--- src/rtl/noc_pkg.sv ---
// Shared router constants and the switch-allocation state type.
package noc_pkg;

    localparam int unsigned N_PORTS      = 8;
    localparam int unsigned CREDIT_DEPTH = 4;

    typedef enum logic [0:0] {
        ST_IDLE   = 1'b0,
        ST_LOCKED = 1'b1
    } state_t;

endpackage

--- src/rtl/sa_out_port_ctrl_if.sv ---
// Request/grant/credit bundle between the input units and one output-port allocator.
interface sa_out_port_ctrl_if #(
    parameter  int unsigned N_IN    = 8,
    parameter  int unsigned CREDITS = 4,
    localparam int unsigned CW      = $clog2(CREDITS + 1)
);

    logic [N_IN-1:0] req;
    logic [N_IN-1:0] head;
    logic [N_IN-1:0] tail;
    logic            credit_in;
    logic [N_IN-1:0] grant;
    logic            out_valid;
    logic            busy;
    logic [CW-1:0]   credits;
    logic            cr_err;

    modport master (
        output req, head, tail, credit_in,
        input  grant, out_valid, busy, credits, cr_err
    );

    modport slave (
        input  req, head, tail, credit_in,
        output grant, out_valid, busy, credits, cr_err
    );

endinterface

--- src/rtl/rr_pick.sv ---
// Round-robin picker: first set bit of cand at or above the one-hot pointer p, with wrap.
module rr_pick #(
    parameter int unsigned N_IN = 8
) (
    input  logic [N_IN-1:0] cand,
    input  logic [N_IN-1:0] p,
    output logic [N_IN-1:0] pick
);

    logic [2*N_IN-1:0] dbl;
    logic [2*N_IN-1:0] masked;

    // Borrow from p ripples up to the first candidate; the upper copy covers the wrap.
    assign dbl    = {cand, cand};
    assign masked = dbl & ~(dbl - {{N_IN{1'b0}}, p});
    assign pick   = masked[N_IN-1:0] | masked[2*N_IN-1:N_IN];

endmodule

--- src/rtl/sa_out_port_ctrl.sv ---
// Output-port switch allocator: round-robin head arbitration, per-packet lock, credit gating.
module sa_out_port_ctrl
    import noc_pkg::*;
#(
    parameter int unsigned N_IN    = N_PORTS,
    parameter int unsigned CREDITS = CREDIT_DEPTH
) (
    input logic               clk,
    input logic               rstn,
    sa_out_port_ctrl_if.slave bus
);

    localparam int unsigned    CW         = $clog2(CREDITS + 1);
    localparam logic [CW-1:0]  CREDIT_MAX = CW'(CREDITS);

    state_t          state;
    logic [N_IN-1:0] owner;
    logic [N_IN-1:0] ptr;
    logic [CW-1:0]   cnt;
    logic            cr_err_q;

    logic [N_IN-1:0] pick;
    logic [N_IN-1:0] win;
    logic            granted;
    logic            win_tail;

    rr_pick #(.N_IN(N_IN)) u_pick (
        .cand (bus.req & bus.head),
        .p    (ptr),
        .pick (pick)
    );

    always_comb begin
        win = '0;
        if (cnt != '0) begin
            win = (state == ST_IDLE) ? pick : (owner & bus.req);
        end
    end

    assign granted  = |win;
    assign win_tail = |(win & bus.tail);

    assign bus.grant     = rstn ? win : '0;
    assign bus.out_valid = rstn & granted;
    assign bus.busy      = rstn & (state == ST_LOCKED);
    assign bus.credits   = cnt;
    assign bus.cr_err    = cr_err_q;

    always_ff @(posedge clk or negedge rstn) begin
        if (!rstn) begin
            state    <= ST_IDLE;
            owner    <= '0;
            ptr      <= N_IN'(1);
            cnt      <= CREDIT_MAX;
            cr_err_q <= 1'b0;
        end else begin
            if (granted) begin
                if (state == ST_IDLE) begin
                    ptr <= {win[N_IN-2:0], win[N_IN-1]};
                    if (!win_tail) begin
                        state <= ST_LOCKED;
                        owner <= win;
                    end
                end else if (win_tail) begin
                    state <= ST_IDLE;
                    owner <= '0;
                end
            end

            // A returned credit with no grant at full depth is a protocol error; count saturates.
            if (granted && !bus.credit_in) begin
                cnt <= cnt - CW'(1);
            end else if (!granted && bus.credit_in) begin
                if (cnt == CREDIT_MAX) begin
                    cr_err_q <= 1'b1;
                end else begin
                    cnt <= cnt + CW'(1);
                end
            end
        end
    end

endmodule

--- src/flat_wrapper.sv ---
// flat-port wrapper written by rule: the top's interface ports become plain ports
module sa_out_port_ctrl_flat import noc_pkg::*;
#(
    parameter int unsigned N_IN    = N_PORTS,
    parameter int unsigned CREDITS = CREDIT_DEPTH
)
  (clk, rstn, bus_req, bus_head, bus_tail, bus_credit_in, bus_grant, bus_out_valid, bus_busy, bus_credits, bus_cr_err);
  sa_out_port_ctrl_if #(.N_IN(N_IN), .CREDITS(CREDITS)) bus_i ();
  input logic clk;
  input logic rstn;
  input wire logic [$bits(bus_i.req)-1:0] bus_req;
  input wire logic [$bits(bus_i.head)-1:0] bus_head;
  input wire logic [$bits(bus_i.tail)-1:0] bus_tail;
  input wire logic [$bits(bus_i.credit_in)-1:0] bus_credit_in;
  output wire logic [$bits(bus_i.grant)-1:0] bus_grant;
  output wire logic [$bits(bus_i.out_valid)-1:0] bus_out_valid;
  output wire logic [$bits(bus_i.busy)-1:0] bus_busy;
  output wire logic [$bits(bus_i.credits)-1:0] bus_credits;
  output wire logic [$bits(bus_i.cr_err)-1:0] bus_cr_err;
  assign bus_i.req = bus_req;
  assign bus_i.head = bus_head;
  assign bus_i.tail = bus_tail;
  assign bus_i.credit_in = bus_credit_in;
  assign bus_grant = bus_i.grant;
  assign bus_out_valid = bus_i.out_valid;
  assign bus_busy = bus_i.busy;
  assign bus_credits = bus_i.credits;
  assign bus_cr_err = bus_i.cr_err;
  sa_out_port_ctrl #(.N_IN(N_IN), .CREDITS(CREDITS)) u_core (.clk(clk), .rstn(rstn), .bus(bus_i));
endmodule
--- config.mk ---
export PLATFORM = ihp-sg13g2
export DESIGN_NAME = sa_out_port_ctrl_flat
export DESIGN_NICKNAME = d
export VERILOG_FILES = /design/src/rtl/noc_pkg.sv /design/src/rtl/sa_out_port_ctrl_if.sv /design/src/rtl/rr_pick.sv /design/src/rtl/sa_out_port_ctrl.sv /design/src/flat_wrapper.sv
export SDC_FILE = /design/constraint.sdc
export NUM_CORES = 1
export LEC_CHECK = 0
export CORE_UTILIZATION = 58
export DETAILED_ROUTE_END_ITERATION = 10
export DONT_BUFFER_PORTS = 1
export GPL_TIMING_DRIVEN = 0
export PLACE_DENSITY = 0.86
export SYNTH_ARGS = -nofsm -noshare
export SYNTH_HDL_FRONTEND = slang
export SYNTH_SLANG_ARGS = --single-unit
--- constraint.sdc ---
create_clock -name clk -period 4.19 [get_ports clk]
set_input_delay 0.6285 -clock clk [delete_from_list [all_inputs] [get_ports clk]]
set_output_delay 0.6285 -clock clk [all_outputs]
set_load 0.05 [all_outputs]
==> Word level (Yosys, flattened, before mapping) <==
Cells that the tools add are included.
{ "classes": {"bitwise_logic": 10, "reduce_logical": 12, "muxes": 10, "add_sub_neg": 3, "eq_ne": 4} }
{ "ops": {"columns": ["op", "count"], "rows": [
  ["8-bit two-way mux", 6],
  ["8-bit bitwise AND", 3],
  ["16-bit bitwise AND", 1],
  ["16-bit NOT", 1],
  ["8-bit OR reduction", 2],
  ["16-bit by 8-bit subtractor with 16-bit output", 1],
  ["3-bit two-way mux", 3],
  ["8-bit OR", 1],
  ["3-bit AND reduction", 2],
  ["2-bit by 1-bit inequality test with 1-bit output, second input constant", 2],
  ["2-bit AND reduction", 2],
  ["3-bit by 1-bit adder with 3-bit output, second input constant", 1],
  ["3-bit equality test, second input constant", 1],
  ["3-bit nonzero test", 1],
  ["3-bit by 1-bit subtractor with 3-bit output, second input constant", 1],
  ["1-bit bitwise AND", 2],
  ["1-bit logical AND", 2],
  ["1-bit logical NOT", 2],
  ["2-bit inequality test, second input constant", 1],
  ["1-bit NOT", 2],
  ["2-bit nonzero test", 1],
  ["1-bit two-way mux", 1]
]} }
{ "word_totals": {"word_cells": 44, "reg_bits": 21, "out_inout_bits": 14, "in_bits": 27} }

==> Longest topological paths before layout <==
Gate-level depths: netlist of run 1.
{ "depth": {"ltp_word": 12, "ltp_mapped": 15, "mapped_depth_nobuf": 12} }

==> Modules after synthesis <==
From an unflattened synthesis of run 1, not the netlist that was laid out.
{ "hier_totals": {"cells_unflattened": 240, "hier_area_um2": 3278.3} }
{ "modules_own_cells": {"columns": ["mod", "cells_each", "seq_area_each_um2", "instances", "area_each_um2"], "rows": [
  ["sa_out_port_ctrl", 163, 1028.8, 1, 2561.6],
  ["rr_pick", 77, 0.0, 1, 716.7]
]} }

==> Worst setup path before layout of run 1 <==
No wires, ideal clock.
{ "synth_timing": {"kind": "in2out", "startpoint": "input port bus_head[3]", "endpoint": "output port bus_out_valid", "required_time_ns": 3.562, "cell_stages": 14, "n_path_buf": 3, "t_arrival_ns": 2.519, "setup_slack_ns": 1.042, "cell_sequence": "and2_1 > buf_8 > o21ai_1 > a22oi_1 > a21o_1 > buf_4 > o21ai_1 > a21oi_2 > nand2_2 > a221oi_1 > nand4_1 > nor4_2 > buf_8 > nor2_1"} }
{ "synth_between": {"elab_chain_cells": 9} }
{ "synth_rtl": {"columns": ["item", "line", "text"], "rows": [
  ["start, declared", "flat_wrapper.sv:12", "input wire logic [$bits(bus_i.head)-1:0] bus_head;"],
  ["8-bit bitwise AND *", "sa_out_port_ctrl.sv:28", ".cand (bus.req & bus.head),"],
  ["16-bit by 8-bit subtractor with 16-bit output", "rr_pick.sv:15", "assign masked = dbl & ~(dbl - {{N_IN{1'b0}}, p});"],
  ["16-bit NOT", "rr_pick.sv:15", null],
  ["16-bit bitwise AND *", "rr_pick.sv:15", null],
  ["8-bit OR *", "rr_pick.sv:16", "assign pick = masked[N_IN-1:0] | masked[2*N_IN-1:N_IN];"],
  ["8-bit two-way mux *", "sa_out_port_ctrl.sv:36", "win = (state == ST_IDLE) ? pick : (owner & bus.req);"],
  ["8-bit two-way mux *", "sa_out_port_ctrl.sv:35", "if (cnt != '0) begin"],
  ["8-bit OR reduction *", "sa_out_port_ctrl.sv:40", "assign granted = |win;"],
  ["1-bit bitwise AND *", "sa_out_port_ctrl.sv:44", "assign bus.out_valid = rstn & granted;"],
  ["end, declared", "flat_wrapper.sv:16", "output wire logic [$bits(bus_i.out_valid)-1:0] bus_out_valid;"]
]} }
Every way passes the cells marked *; elsewhere a longest branch is shown, timed or not.

==> Worst setup path in the final report of run 1 <==
{ "layout_timing": {"startpoint": "input port bus_head[4]", "endpoint": "output port bus_out_valid"} }
The elaborated chain is that of the path after synthesis.

==> metrics, run 1 <==
Initial Util 60.3%; share of layout cells above drive strength 1 5.78%; Post-Synthesis Cells 279; synthesis-stage register bit count 21; PD cells 370 mW/mm2; mean number of vias per cell 7.35; count of inserted tapcells 0; worst-margin pin slew 0.711 ns; number of buffers inserted during clock tree synthesis 5; total number of nets in the final design 320; clk root buf buf_4; HPWL after detailed placement 6920 um; area of the mapped netlist 0.00353 mm2; final RePlAce weighted congestion 0.521; number of rows in the core area 20; ranking of synthesized cells by area dfrbpq_1, o21ai_1, nand2_1, a21oi_1, and2_1; library cell occupying the most area in the post-synthesis netlist dfrbpq_1; Fin Clk Skew 0.00453 ns; library cell appearing most often on the critical path o21ai_1; Net Count, Synth 306; sequential-to-total area share from yosys stat 29.2%; total number of vias 2162; final cell count without fillers 294; outcome finished, final reports clean; number of global-route vias before repair 2057; total global routing overflow 0; max capacitance violation total 0; number of top-level design ports 41; Cell Count Post-Placement 286; count of buffers added by post-CTS timing repair for setup 0; area of the core region 0.00584 mm2; diode insertion count for antenna repair 0; clock-pin slew of the registers on the worst-case setup and hold paths 0.04 ns; die height 113 um; PostCTS Resize Cnt 0; count of fill cells added during filler insertion 336; routed length per placed instance 29.1 um; Sink Count 21; area of the multi-input gates 0.00226 mm2; count of final hold-check violations 0; crit path capture type output port; sort of element at the start of the critical path primary input; antenna violations before repair 0; remaining antenna violation count after routing 0; worst endpoint required time 3.56 ns; overall fraction of global-route tracks in use 9.62%; category of the critical setup timing path primary input to output port; Hold Buf Count CTS 0; top library cells by usage in the layout, fill and taps aside o21ai_1, nand2_1, inv_1; first-pass detailed-route iteration total 4; remaining design rule violation count 0; Max rail drop VDD 4480 uV; most instantiated flip-flop cell in the synthesis netlist dfrbpq_1; highest cell delay on the worst timing path 0.43 ns; final setup fails 0; Die Width 113 um; CP max FO 8; Max Buffers Root-to-Sink 2; buffers added on ports 0; number of pins exceeding their max-slew limit in the final report 0; CTS tree built; leakage power of the design 0.149 uW; overall die area 0.0128 mm2; commonest non-fill, non-tap cell in the layout o21ai_1; worst path arrival time 3.19 ns; cell chain of the critical path and2_1 > buf_2 > o21ai_1 > a22oi_1 > a21o_1 > buf_4 > o21ai_1 > a21oi_2 > nand2_2 > a221oi_1 > nand4_1 > nor4_2 > buf_8 > buf_1 > nor2_1; cell class contributing the biggest share of worst-path delay simple AND/OR/NAND/NOR gates; Max Fclk 262 MHz; post-layout minimum cycle time 3.81 ns; Mapped Avg Cell Area 12.6 um2; clock latency of the later-clocked register in the worst-skew pair 0.19 ns; H-tree depth reported by CTS 2; Post-Route WL 8550 um; Sequential cell area 0.00103 mm2; setup repair after global routing missed its margin false; Yosys top cell area share 29.2%; worst slew slack as a fraction of its limit 71.7%; number of buffer and inverter stages on the critical path 4; Max stage delay cell, worst path nor4_2; count of yosys warnings during synthesis 1; max-fanout violation count 0; number of violations reported at the end of detailed-routing iteration 0 239; global-route wire length before repair 13400 um; post-route setup TNS 0 ns; hold crit path type register to register; Final period util 91.0%; pin count of the biggest net entering global routing 25; count of different cell masters after synthesis 33; layout overhead on the synthesized area 3.96%
[synthesized netlist by cell type (7+ instances only)]
master    instances
dfrbpq_1         21
nand2_1          32
inv_1            21
a21o_1            9
nand3_1          13
o21ai_1          35
mux2_1            8
nor2_1           17
a21oi_1          23
buf_1             7
nand4_1           8
and2_1           17
a22oi_1           7
nor4_1            8
[report_power, final]
group	total (uW)	internal [uW]	switching [uW]
Clock	93.6	46.1	47.3
Combinational	796	300	495
Sequential	465	393	72.3
[metrics by stage]
step / hold slack, ns / setup WS [ns] / util [%] / instance area, um2 / total power [uW]
2_1_floorplan: 0.279 / 1.04 / - / 3530 / 1050
3_3_place_gp: 0.292 / 0.661 / 60.3 / 3530 / 1200
3_5_place_dp: 0.307 / 0.452 / 61.2 / 3580 / 1250
4_1_cts: 0.319 / 0.398 / 62.7 / 3670 / 1350
5_1_grt: 0.331 / 0.107 / 62.7 / 3670 / 1440
6_report: 0.317 / 0.376 / 62.7 / 3670 / 1350
[registers in the layout, summed over array words and instances, names as in the netlist]
register	count
u_core.bus.credits	3
u_core.ptr	8
u_core.state	1
u_core.owner	8
u_core.bus.cr_err	1
[worst paths after layout]
kind | startpoint | endpoint | depth (start not counted) | slack [ns]
min | u_core.bus.credits[2] | u_core.bus.credits[2] | 1 | 0.32
min reg2reg | u_core.bus.credits[2] | u_core.bus.credits[2] | 1 | 0.32
min in group asynchronous | rstn | u_core.ptr[3] | 0 | 0.53
max reg2reg | u_core.ptr[1] | u_core.owner[1] | 15 | 1.28
max | bus_head[4] | bus_out_valid | 15 | 0.38
max in group asynchronous | rstn | u_core.bus.cr_err | 0 | 3.63
[area by class of cell]
cell class                      instances  area share, %
Clock inverter                          3          0.446
Inverter                               21           3.12
Multi-Input combinational cell        226           61.7
Clock buffer                            5           1.98
Timing Repair Buffer                    7           1.39
Buffer                                 11           3.32
Sequential cell                        21           28.1
[per-layer routing]
metal	global-route usage, %	wire length, um	vias to the layer above
Metal4	0.950	1090	8
Metal3	14.7	3750	161
Metal1	-	-	1041
Metal5	0	60	-
Metal2	24.1	3650	952
[logic make-up (layout without fill, tap and decap cells)]
group	Yosys count	count (layout)	synth area share, %
AO/OA/AOI/OAI	82	82	23.6
XOR/XNOR	6	6	2.47
buffers and inverters	32	47	6.69
flip-flops	21	21	29.2
multiplexers	8	8	4.12
AND/OR/NAND/NOR	130	130	33.9
(Power assumes the default switching activity.)
==> inputs of run 2 (changes only) <==
Settings changed: ABC_AREA set to 1.
==> metrics, run 2 <==
ranking of synthesized cells by area dfrbpq_1, nand2_1, nand2_2, nand3_1, nor2_1; overall die area 0.0114 mm2 (-10%); post-route setup TNS 0 ns (unchanged); number of buffer and inverter stages on the critical path 1 (-3); CTS tree built; worst setup slack for register-to-register paths 1.74 ns (+0.46 ns); clock latency of the later-clocked register in the worst-skew pair 0.19 ns (about the same); number of global-route vias before repair 1470 (-29%); total number of vias 1460 (-32%); Max Buffers Root-to-Sink 2 (unchanged); max capacitance violation total 0 (unchanged); worst path arrival time 2.67 ns (-0.52 ns); Max rail drop VDD 5980 uV (+34%); Final period util 78.8% (-12 points); max-fanout violation count 0 (unchanged); count of yosys warnings during synthesis 1 (unchanged); PD cells 327 mW/mm2 (-12%); first-pass detailed-route iteration total 4 (unchanged); count of final hold-check violations 0 (unchanged); setup repair after global routing missed its margin false; library cell appearing most often on the critical path nand2_2; outcome finished, final reports clean; library cell occupying the most area in the post-synthesis netlist dfrbpq_1; clk root buf buf_4; post-layout power 1020 uW (-24%); mean number of vias per cell 5.64 (-23%); post-route core utilization 64.5% (+1.8 points); most heavily used metal layer in global routing Metal2; Die Width 107 um (-5.3%); start point of the worst hold path u_core.owner[7]; area of the mapped netlist 0.00301 mm2 (-15%); count of different cell masters after synthesis 23 (-30%); area of the core region 0.00487 mm2 (-17%); Max Fclk 303 MHz (+15%); Yosys top cell area share 34.2% (+5.0 points); clock-pin slew of the registers on the worst-case setup and hold paths 0.04 ns (about the same); final setup fails 0 (unchanged); Sink Count 21 (unchanged); H-tree depth reported by CTS 2 (unchanged); global-route wire length before repair 9160 um (-32%); GR Layer Usage Metal2 21.0% (-3.1 points); commonest non-fill, non-tap cell in the layout nand2_1; share of layout cells above drive strength 1 18.5% (+13 points); HPWL after detailed placement 4780 um (-31%); pin count of the biggest net entering global routing 24 (-4.0%); layout overhead on the synthesized area 4.41%; final cell count without fillers 259 (-12%); Max stage delay cell, worst path a21oi_1; leakage power of the design 0.120 uW (-19%); Mapped Avg Cell Area 12.3 um2 (-2.9%); Worst Hold Endpoint u_core.owner[7]; routed length per placed instance 22.2 um (-24%); remaining antenna violation count after routing 0 (unchanged); cell class contributing the biggest share of worst-path delay simple AND/OR/NAND/NOR gates; count of buffers added by post-CTS timing repair for setup 0 (unchanged); launch instance of the worst register-to-register path u_core.ptr[0]; antenna violations before repair 0 (unchanged); number of pins exceeding their max-slew limit in the final report 0 (unchanged); Initial Util 61.8% (+1.4 points); number of buffers inserted during clock tree synthesis 5 (unchanged); hold path depth 2 (+1); count of inserted tapcells 0 (unchanged); worst endpoint required time 3.56 ns (about the same); crit path capture type output port; sequential-to-total area share from yosys stat 34.2% (+5.0 points); Hold Buf Count CTS 0 (unchanged); most instantiated flip-flop cell in the synthesis netlist dfrbpq_1; diode insertion count for antenna repair 0 (unchanged); global-route Metal3 utilization 10.5% (-4.2 points); Worst setup startpoint bus_head[1]; Cell Count Post-Placement 251 (-12%); Net Count, Synth 272 (-11%); hold crit path type register to register; path depth of the worst reg2reg path 28 (+13); Fin Clk Skew 0.00256 ns (-0.00197 ns); CP max FO 5 (-3); Post-Synthesis Cells 245 (-12%); final RePlAce weighted congestion 0.516 (-1.1%); top library cells by usage in the layout, fill and taps aside nand2_1, nor2_1, nand2_2; category of the critical setup timing path primary input to output port; synthesis-stage register bit count 21 (unchanged); Synth top cells by count nand2_1, nor2_1, nand2_2, nand3_1, dfrbpq_1; routing usage on Metal4 0% (-0.95 points); worst-margin pin slew 0.453 ns (-0.257 ns); sort of element at the start of the critical path primary input; post-layout minimum cycle time 3.30 ns (-0.512 ns); overall fraction of global-route tracks in use 7.53% (-2.1 points); die height 107 um (-5.3%); buffers added on ports 0 (unchanged); worst slew slack as a fraction of its limit 81.9% (+10 points); Worst Hold Margin 0.287 ns (-0.0293 ns); total global routing overflow 0 (unchanged); highest cell delay on the worst timing path 0.36 ns (-0.07 ns); number of rows in the core area 18 (-10%); total number of nets in the final design 285 (-11%); remaining design rule violation count 0 (unchanged); capturing point of the worst reg2reg path u_core.ptr[6]; number of violations reported at the end of detailed-routing iteration 0 101 (-58%); Post-Route WL 5740 um (-33%); most common cell in the netlist nand2_1; number of top-level design ports 41 (unchanged); PostCTS Resize Cnt 0 (unchanged)
-- run 2: cell types whose count changed after synthesis, sizes merged, moves of 5 or more --
cell,delta
a21oi,-19
a221oi,-6
a22oi,-7
and2,-15
buf,-7
mux2,-8
nand2,+65
nand3,+14
nand4,-5
nor2,+18
nor3,-6
nor4,-9
o21ai,-34
or2,-5
-- run 2: worst max path at each step --
stage               cells past startpoint  slack (ns)             to
floorplan                              25        1.19  bus_out_valid
global placement                       25        0.93  bus_out_valid
detailed placement                     25        0.89  bus_out_valid
CTS                                    25        0.89  bus_out_valid
global route                           25        0.61  bus_out_valid
finish                                 25        0.89  bus_out_valid
-- run 2: cells by family after synthesis --
family / count (synthesis) / synth area share, %
flops: 21 / 34.2
buf+inv: 22 / 5.91
compound gates: 13 / 4.83
simple gates: 183 / 52.1
xor+xnor: 6 / 2.90
-- run 2: area by class of cell --
cell class | count | area, um2
Buffer | 4 | 78.0
Inverter | 18 | 99.8
Sequential cell | 21 | 1030
Multi-Input combinational cell | 202 | 1800
Clock buffer | 5 | 72.6
Fill cell | 283 | 1730
Clock inverter | 3 | 16.3
Timing Repair Buffer | 6 | 43.5
-- run 2: routing by layer --
layer	wire [um]	part of all wire (%)	vias up
Metal5	0	0	-
Metal4	154	2.7	0
Metal3	2270	39	21
Metal2	3320	58	625
Metal1	-	-	814
-- run 2: through the flow --
stage                     setup slack (ns)  cell area, um2
final                                0.887            3140
after CTS                            0.886            3140
after detailed placement             0.892            3050
after global routing                 0.609            3140
after floorplan                       1.19            3010
after global placement               0.930            3010
-- run 2: worst reg2reg max path: cells and delay by family, from the launching register on --
kind | cells | stage delay (ns)
and+or+nand+nor | 23 | 1.68
buffers and inverters | 3 | 0.26
AOI/OAI and AO/OA | 2 | 0.22
DFF | 1 | 0.18
-- run 2: power by group --
part	internal (uW)	switching, uW	total (uW)
Clock	46.1	46.0	92.2
Sequential	380	52.8	433
Combinational	178	321	500
==> inputs of run 3 (changes only) <==
Clock period 4.19 ns to 3.2 ns, I/O delays scaled along.
==> metrics, run 3 (synthesis gave the netlist of run 2 again) <==
outcome finished, final reports clean; Die Width 107 um (unchanged); final RePlAce weighted congestion 0.516 (unchanged); number of violations reported at the end of detailed-routing iteration 0 107 (+5.9%); max-fanout violation count 0 (unchanged); Final period util 90.6%; post-layout minimum cycle time 2.90 ns; post-route worst setup slack 0.300 ns (-0.587 ns); number of top-level design ports 41 (unchanged); post-route setup TNS 0 ns (unchanged); first-pass detailed-route iteration total 4 (unchanged); Cell Count Post-Placement 251 (unchanged); post-route core utilization 64.7% (+0.19 points); library cell appearing most often on the critical path nand2_2; Initial Util 61.8% (unchanged); Fin Clk Skew 0.00232 ns (-0.000233 ns); CTS tree built; Max Fclk 345 MHz; placement-stage worst setup slack 0.199 ns (-0.693 ns); clock latency of the later-clocked register in the worst-skew pair 0.19 ns (about the same); sort of element at the start of the critical path primary input; clock-pin slew of the registers on the worst-case setup and hold paths 0.04 ns (about the same); Sink Count 21 (unchanged); worst endpoint required time 2.72 ns (-0.84 ns); global-route wire length before repair 9160 um (unchanged); total Metal4 wirelength after detailed routing 206 um (+34%); max capacitance violation total 0 (unchanged); share of layout cells above drive strength 1 19.3% (+0.77 points); final cell count without fillers 259 (unchanged); number of pins exceeding their max-slew limit in the final report 0 (unchanged); total number of vias 1475 (+1.0%); H-tree depth reported by CTS 2 (unchanged); highest cell delay on the worst timing path 0.37 ns (about the same); routed length per placed instance 22.2 um (unchanged); overall die area 0.0114 mm2 (unchanged); final setup fails 0 (unchanged); cell chain of the critical path nand2_2 > nand2_2 > a21oi_2 > inv_1 > nand2b_2 > nand3_1 > nand3_1 > nand2_2 > nand2_2 > nand2_2 > nand2_2 > nand3_1 > nand2_2 > nand3_1 > nor2b_2 > nand2_2 > nor2b_2 > nand3_1 > nand2_1 > nand2_2 > nand2_2 > nand2_2 > nor2_1; hold crit path type register to register; count of inserted tapcells 0 (unchanged); buffers added on ports 0 (unchanged); number of buffers inserted during clock tree synthesis 5 (unchanged); remaining antenna violation count after routing 0 (unchanged); area of the core region 0.00487 mm2 (unchanged); antenna violations before repair 0 (unchanged); setup repair after global routing missed its margin false; Max Buffers Root-to-Sink 2 (unchanged); cell class contributing the biggest share of worst-path delay simple AND/OR/NAND/NOR gates; Hold Buf Count CTS 0 (unchanged); worst slew slack as a fraction of its limit 82.0% (+0.13 points); category of the critical setup timing path primary input to output port; top library cells by usage in the layout, fill and taps aside nand2_1, nor2_1, nand2_2; HPWL after detailed placement 4780 um (unchanged); DR WL Metal3 2260 um (-0.22%); total number of nets in the final design 285 (unchanged); Post-Route WL 5740 um (unchanged); CP max FO 5 (unchanged); number of rows in the core area 18 (unchanged); total global routing overflow 0 (unchanged); layout overhead on the synthesized area 4.71%; crit path capture type output port; overall fraction of global-route tracks in use 7.53% (unchanged); clk root buf buf_4; top routing layer used Metal4; number of global-route vias before repair 1470 (unchanged); length of routed wiring on Metal2 3270 um (-1.4%); mean number of vias per cell 5.69 (+1.0%); pin count of the biggest net entering global routing 24 (unchanged); PD cells 428 mW/mm2 (+31%); Max rail drop VDD 7860 uV (+31%); leakage power of the design 0.119 uW (-0.49%); die height 107 um (unchanged); number of buffer and inverter stages on the critical path 1 (unchanged); count of final hold-check violations 0 (unchanged); worst-margin pin slew 0.450 ns (-0.00319 ns); remaining design rule violation count 0 (unchanged); diode insertion count for antenna repair 0 (unchanged); commonest non-fill, non-tap cell in the layout nand2_1; Max stage delay cell, worst path nor2_1; worst path arrival time 2.42 ns (-0.25 ns)
## run 3: cell types whose count changed in the layout (fill, tap and decap cells not counted)
| cell | previous run | this run |
|---|---|---|
| a21oi_1 | 5 | 4 |
| a21oi_2 | 1 | 2 |
| nor2_1 | 33 | 32 |
| nor2_2 | 4 | 5 |
## run 3: worst register-to-register path, delay by kind of cell (launching register included)
kind,cells,stage delay [ns]
AND/OR/NAND/NOR,23,1.70
buffers and inverters,3,0.26
AO/OA/AOI/OAI,2,0.22
flip-flops,1,0.18
## run 3: worst paths after layout
check / from / endpoint / slack (ns) / cells past startpoint
max reg2reg: u_core.ptr[0] / u_core.ptr[6] / 0.74 / 28
min in group asynchronous: rstn / u_core.owner[7] / 0.38 / 0
max in group asynchronous: rstn / u_core.ptr[1] / 2.79 / 0
min: u_core.owner[7] / u_core.owner[7] / 0.29 / 2
max: bus_head[1] / bus_grant[6] / 0.30 / 23
min reg2reg: u_core.owner[7] / u_core.owner[7] / 0.29 / 2
## run 3: stage by stage
stage | cell area (um2) | hold slack [ns] | power, uW
2_1_floorplan | 3010 | 0.266 | 1080
3_3_place_gp | 3010 | 0.275 | 1190
3_5_place_dp | 3050 | 0.280 | 1220
4_1_cts | 3140 | 0.293 | 1340
5_1_grt | 3150 | 0.310 | 1440
6_report | 3150 | 0.287 | 1350
## run 3: what timing repair did
| item | in CTS | in global routing |
|---|---|---|
| endpoints found under the setup margin | 0 | 2 |
| gates resized for setup | 0 | 2 |
| setup buffers | 0 | 0 |
## run 3: cell type report
cell class | instances | area [um2]
Multi-Input combinational cell | 202 | 1810
Fill cell | 282 | 1720
Sequential cell | 21 | 1030
Inverter | 18 | 99.8
Buffer | 4 | 78.0
Clock buffer | 5 | 72.6
Timing Repair Buffer | 6 | 43.5
Clock inverter | 3 | 16.3
## run 3: per-layer routing
layer	global-route usage, %	up-vias
Metal2	21.0	634
Metal4	0	0
Metal5	0	-
Metal3	10.5	27
Metal1	-	814
## run 3: report_power, final
group	switching [uW]	internal, uW	total, uW
clock network	60.1	60.4	121
logic	423	235	658
registers	69.3	498	567
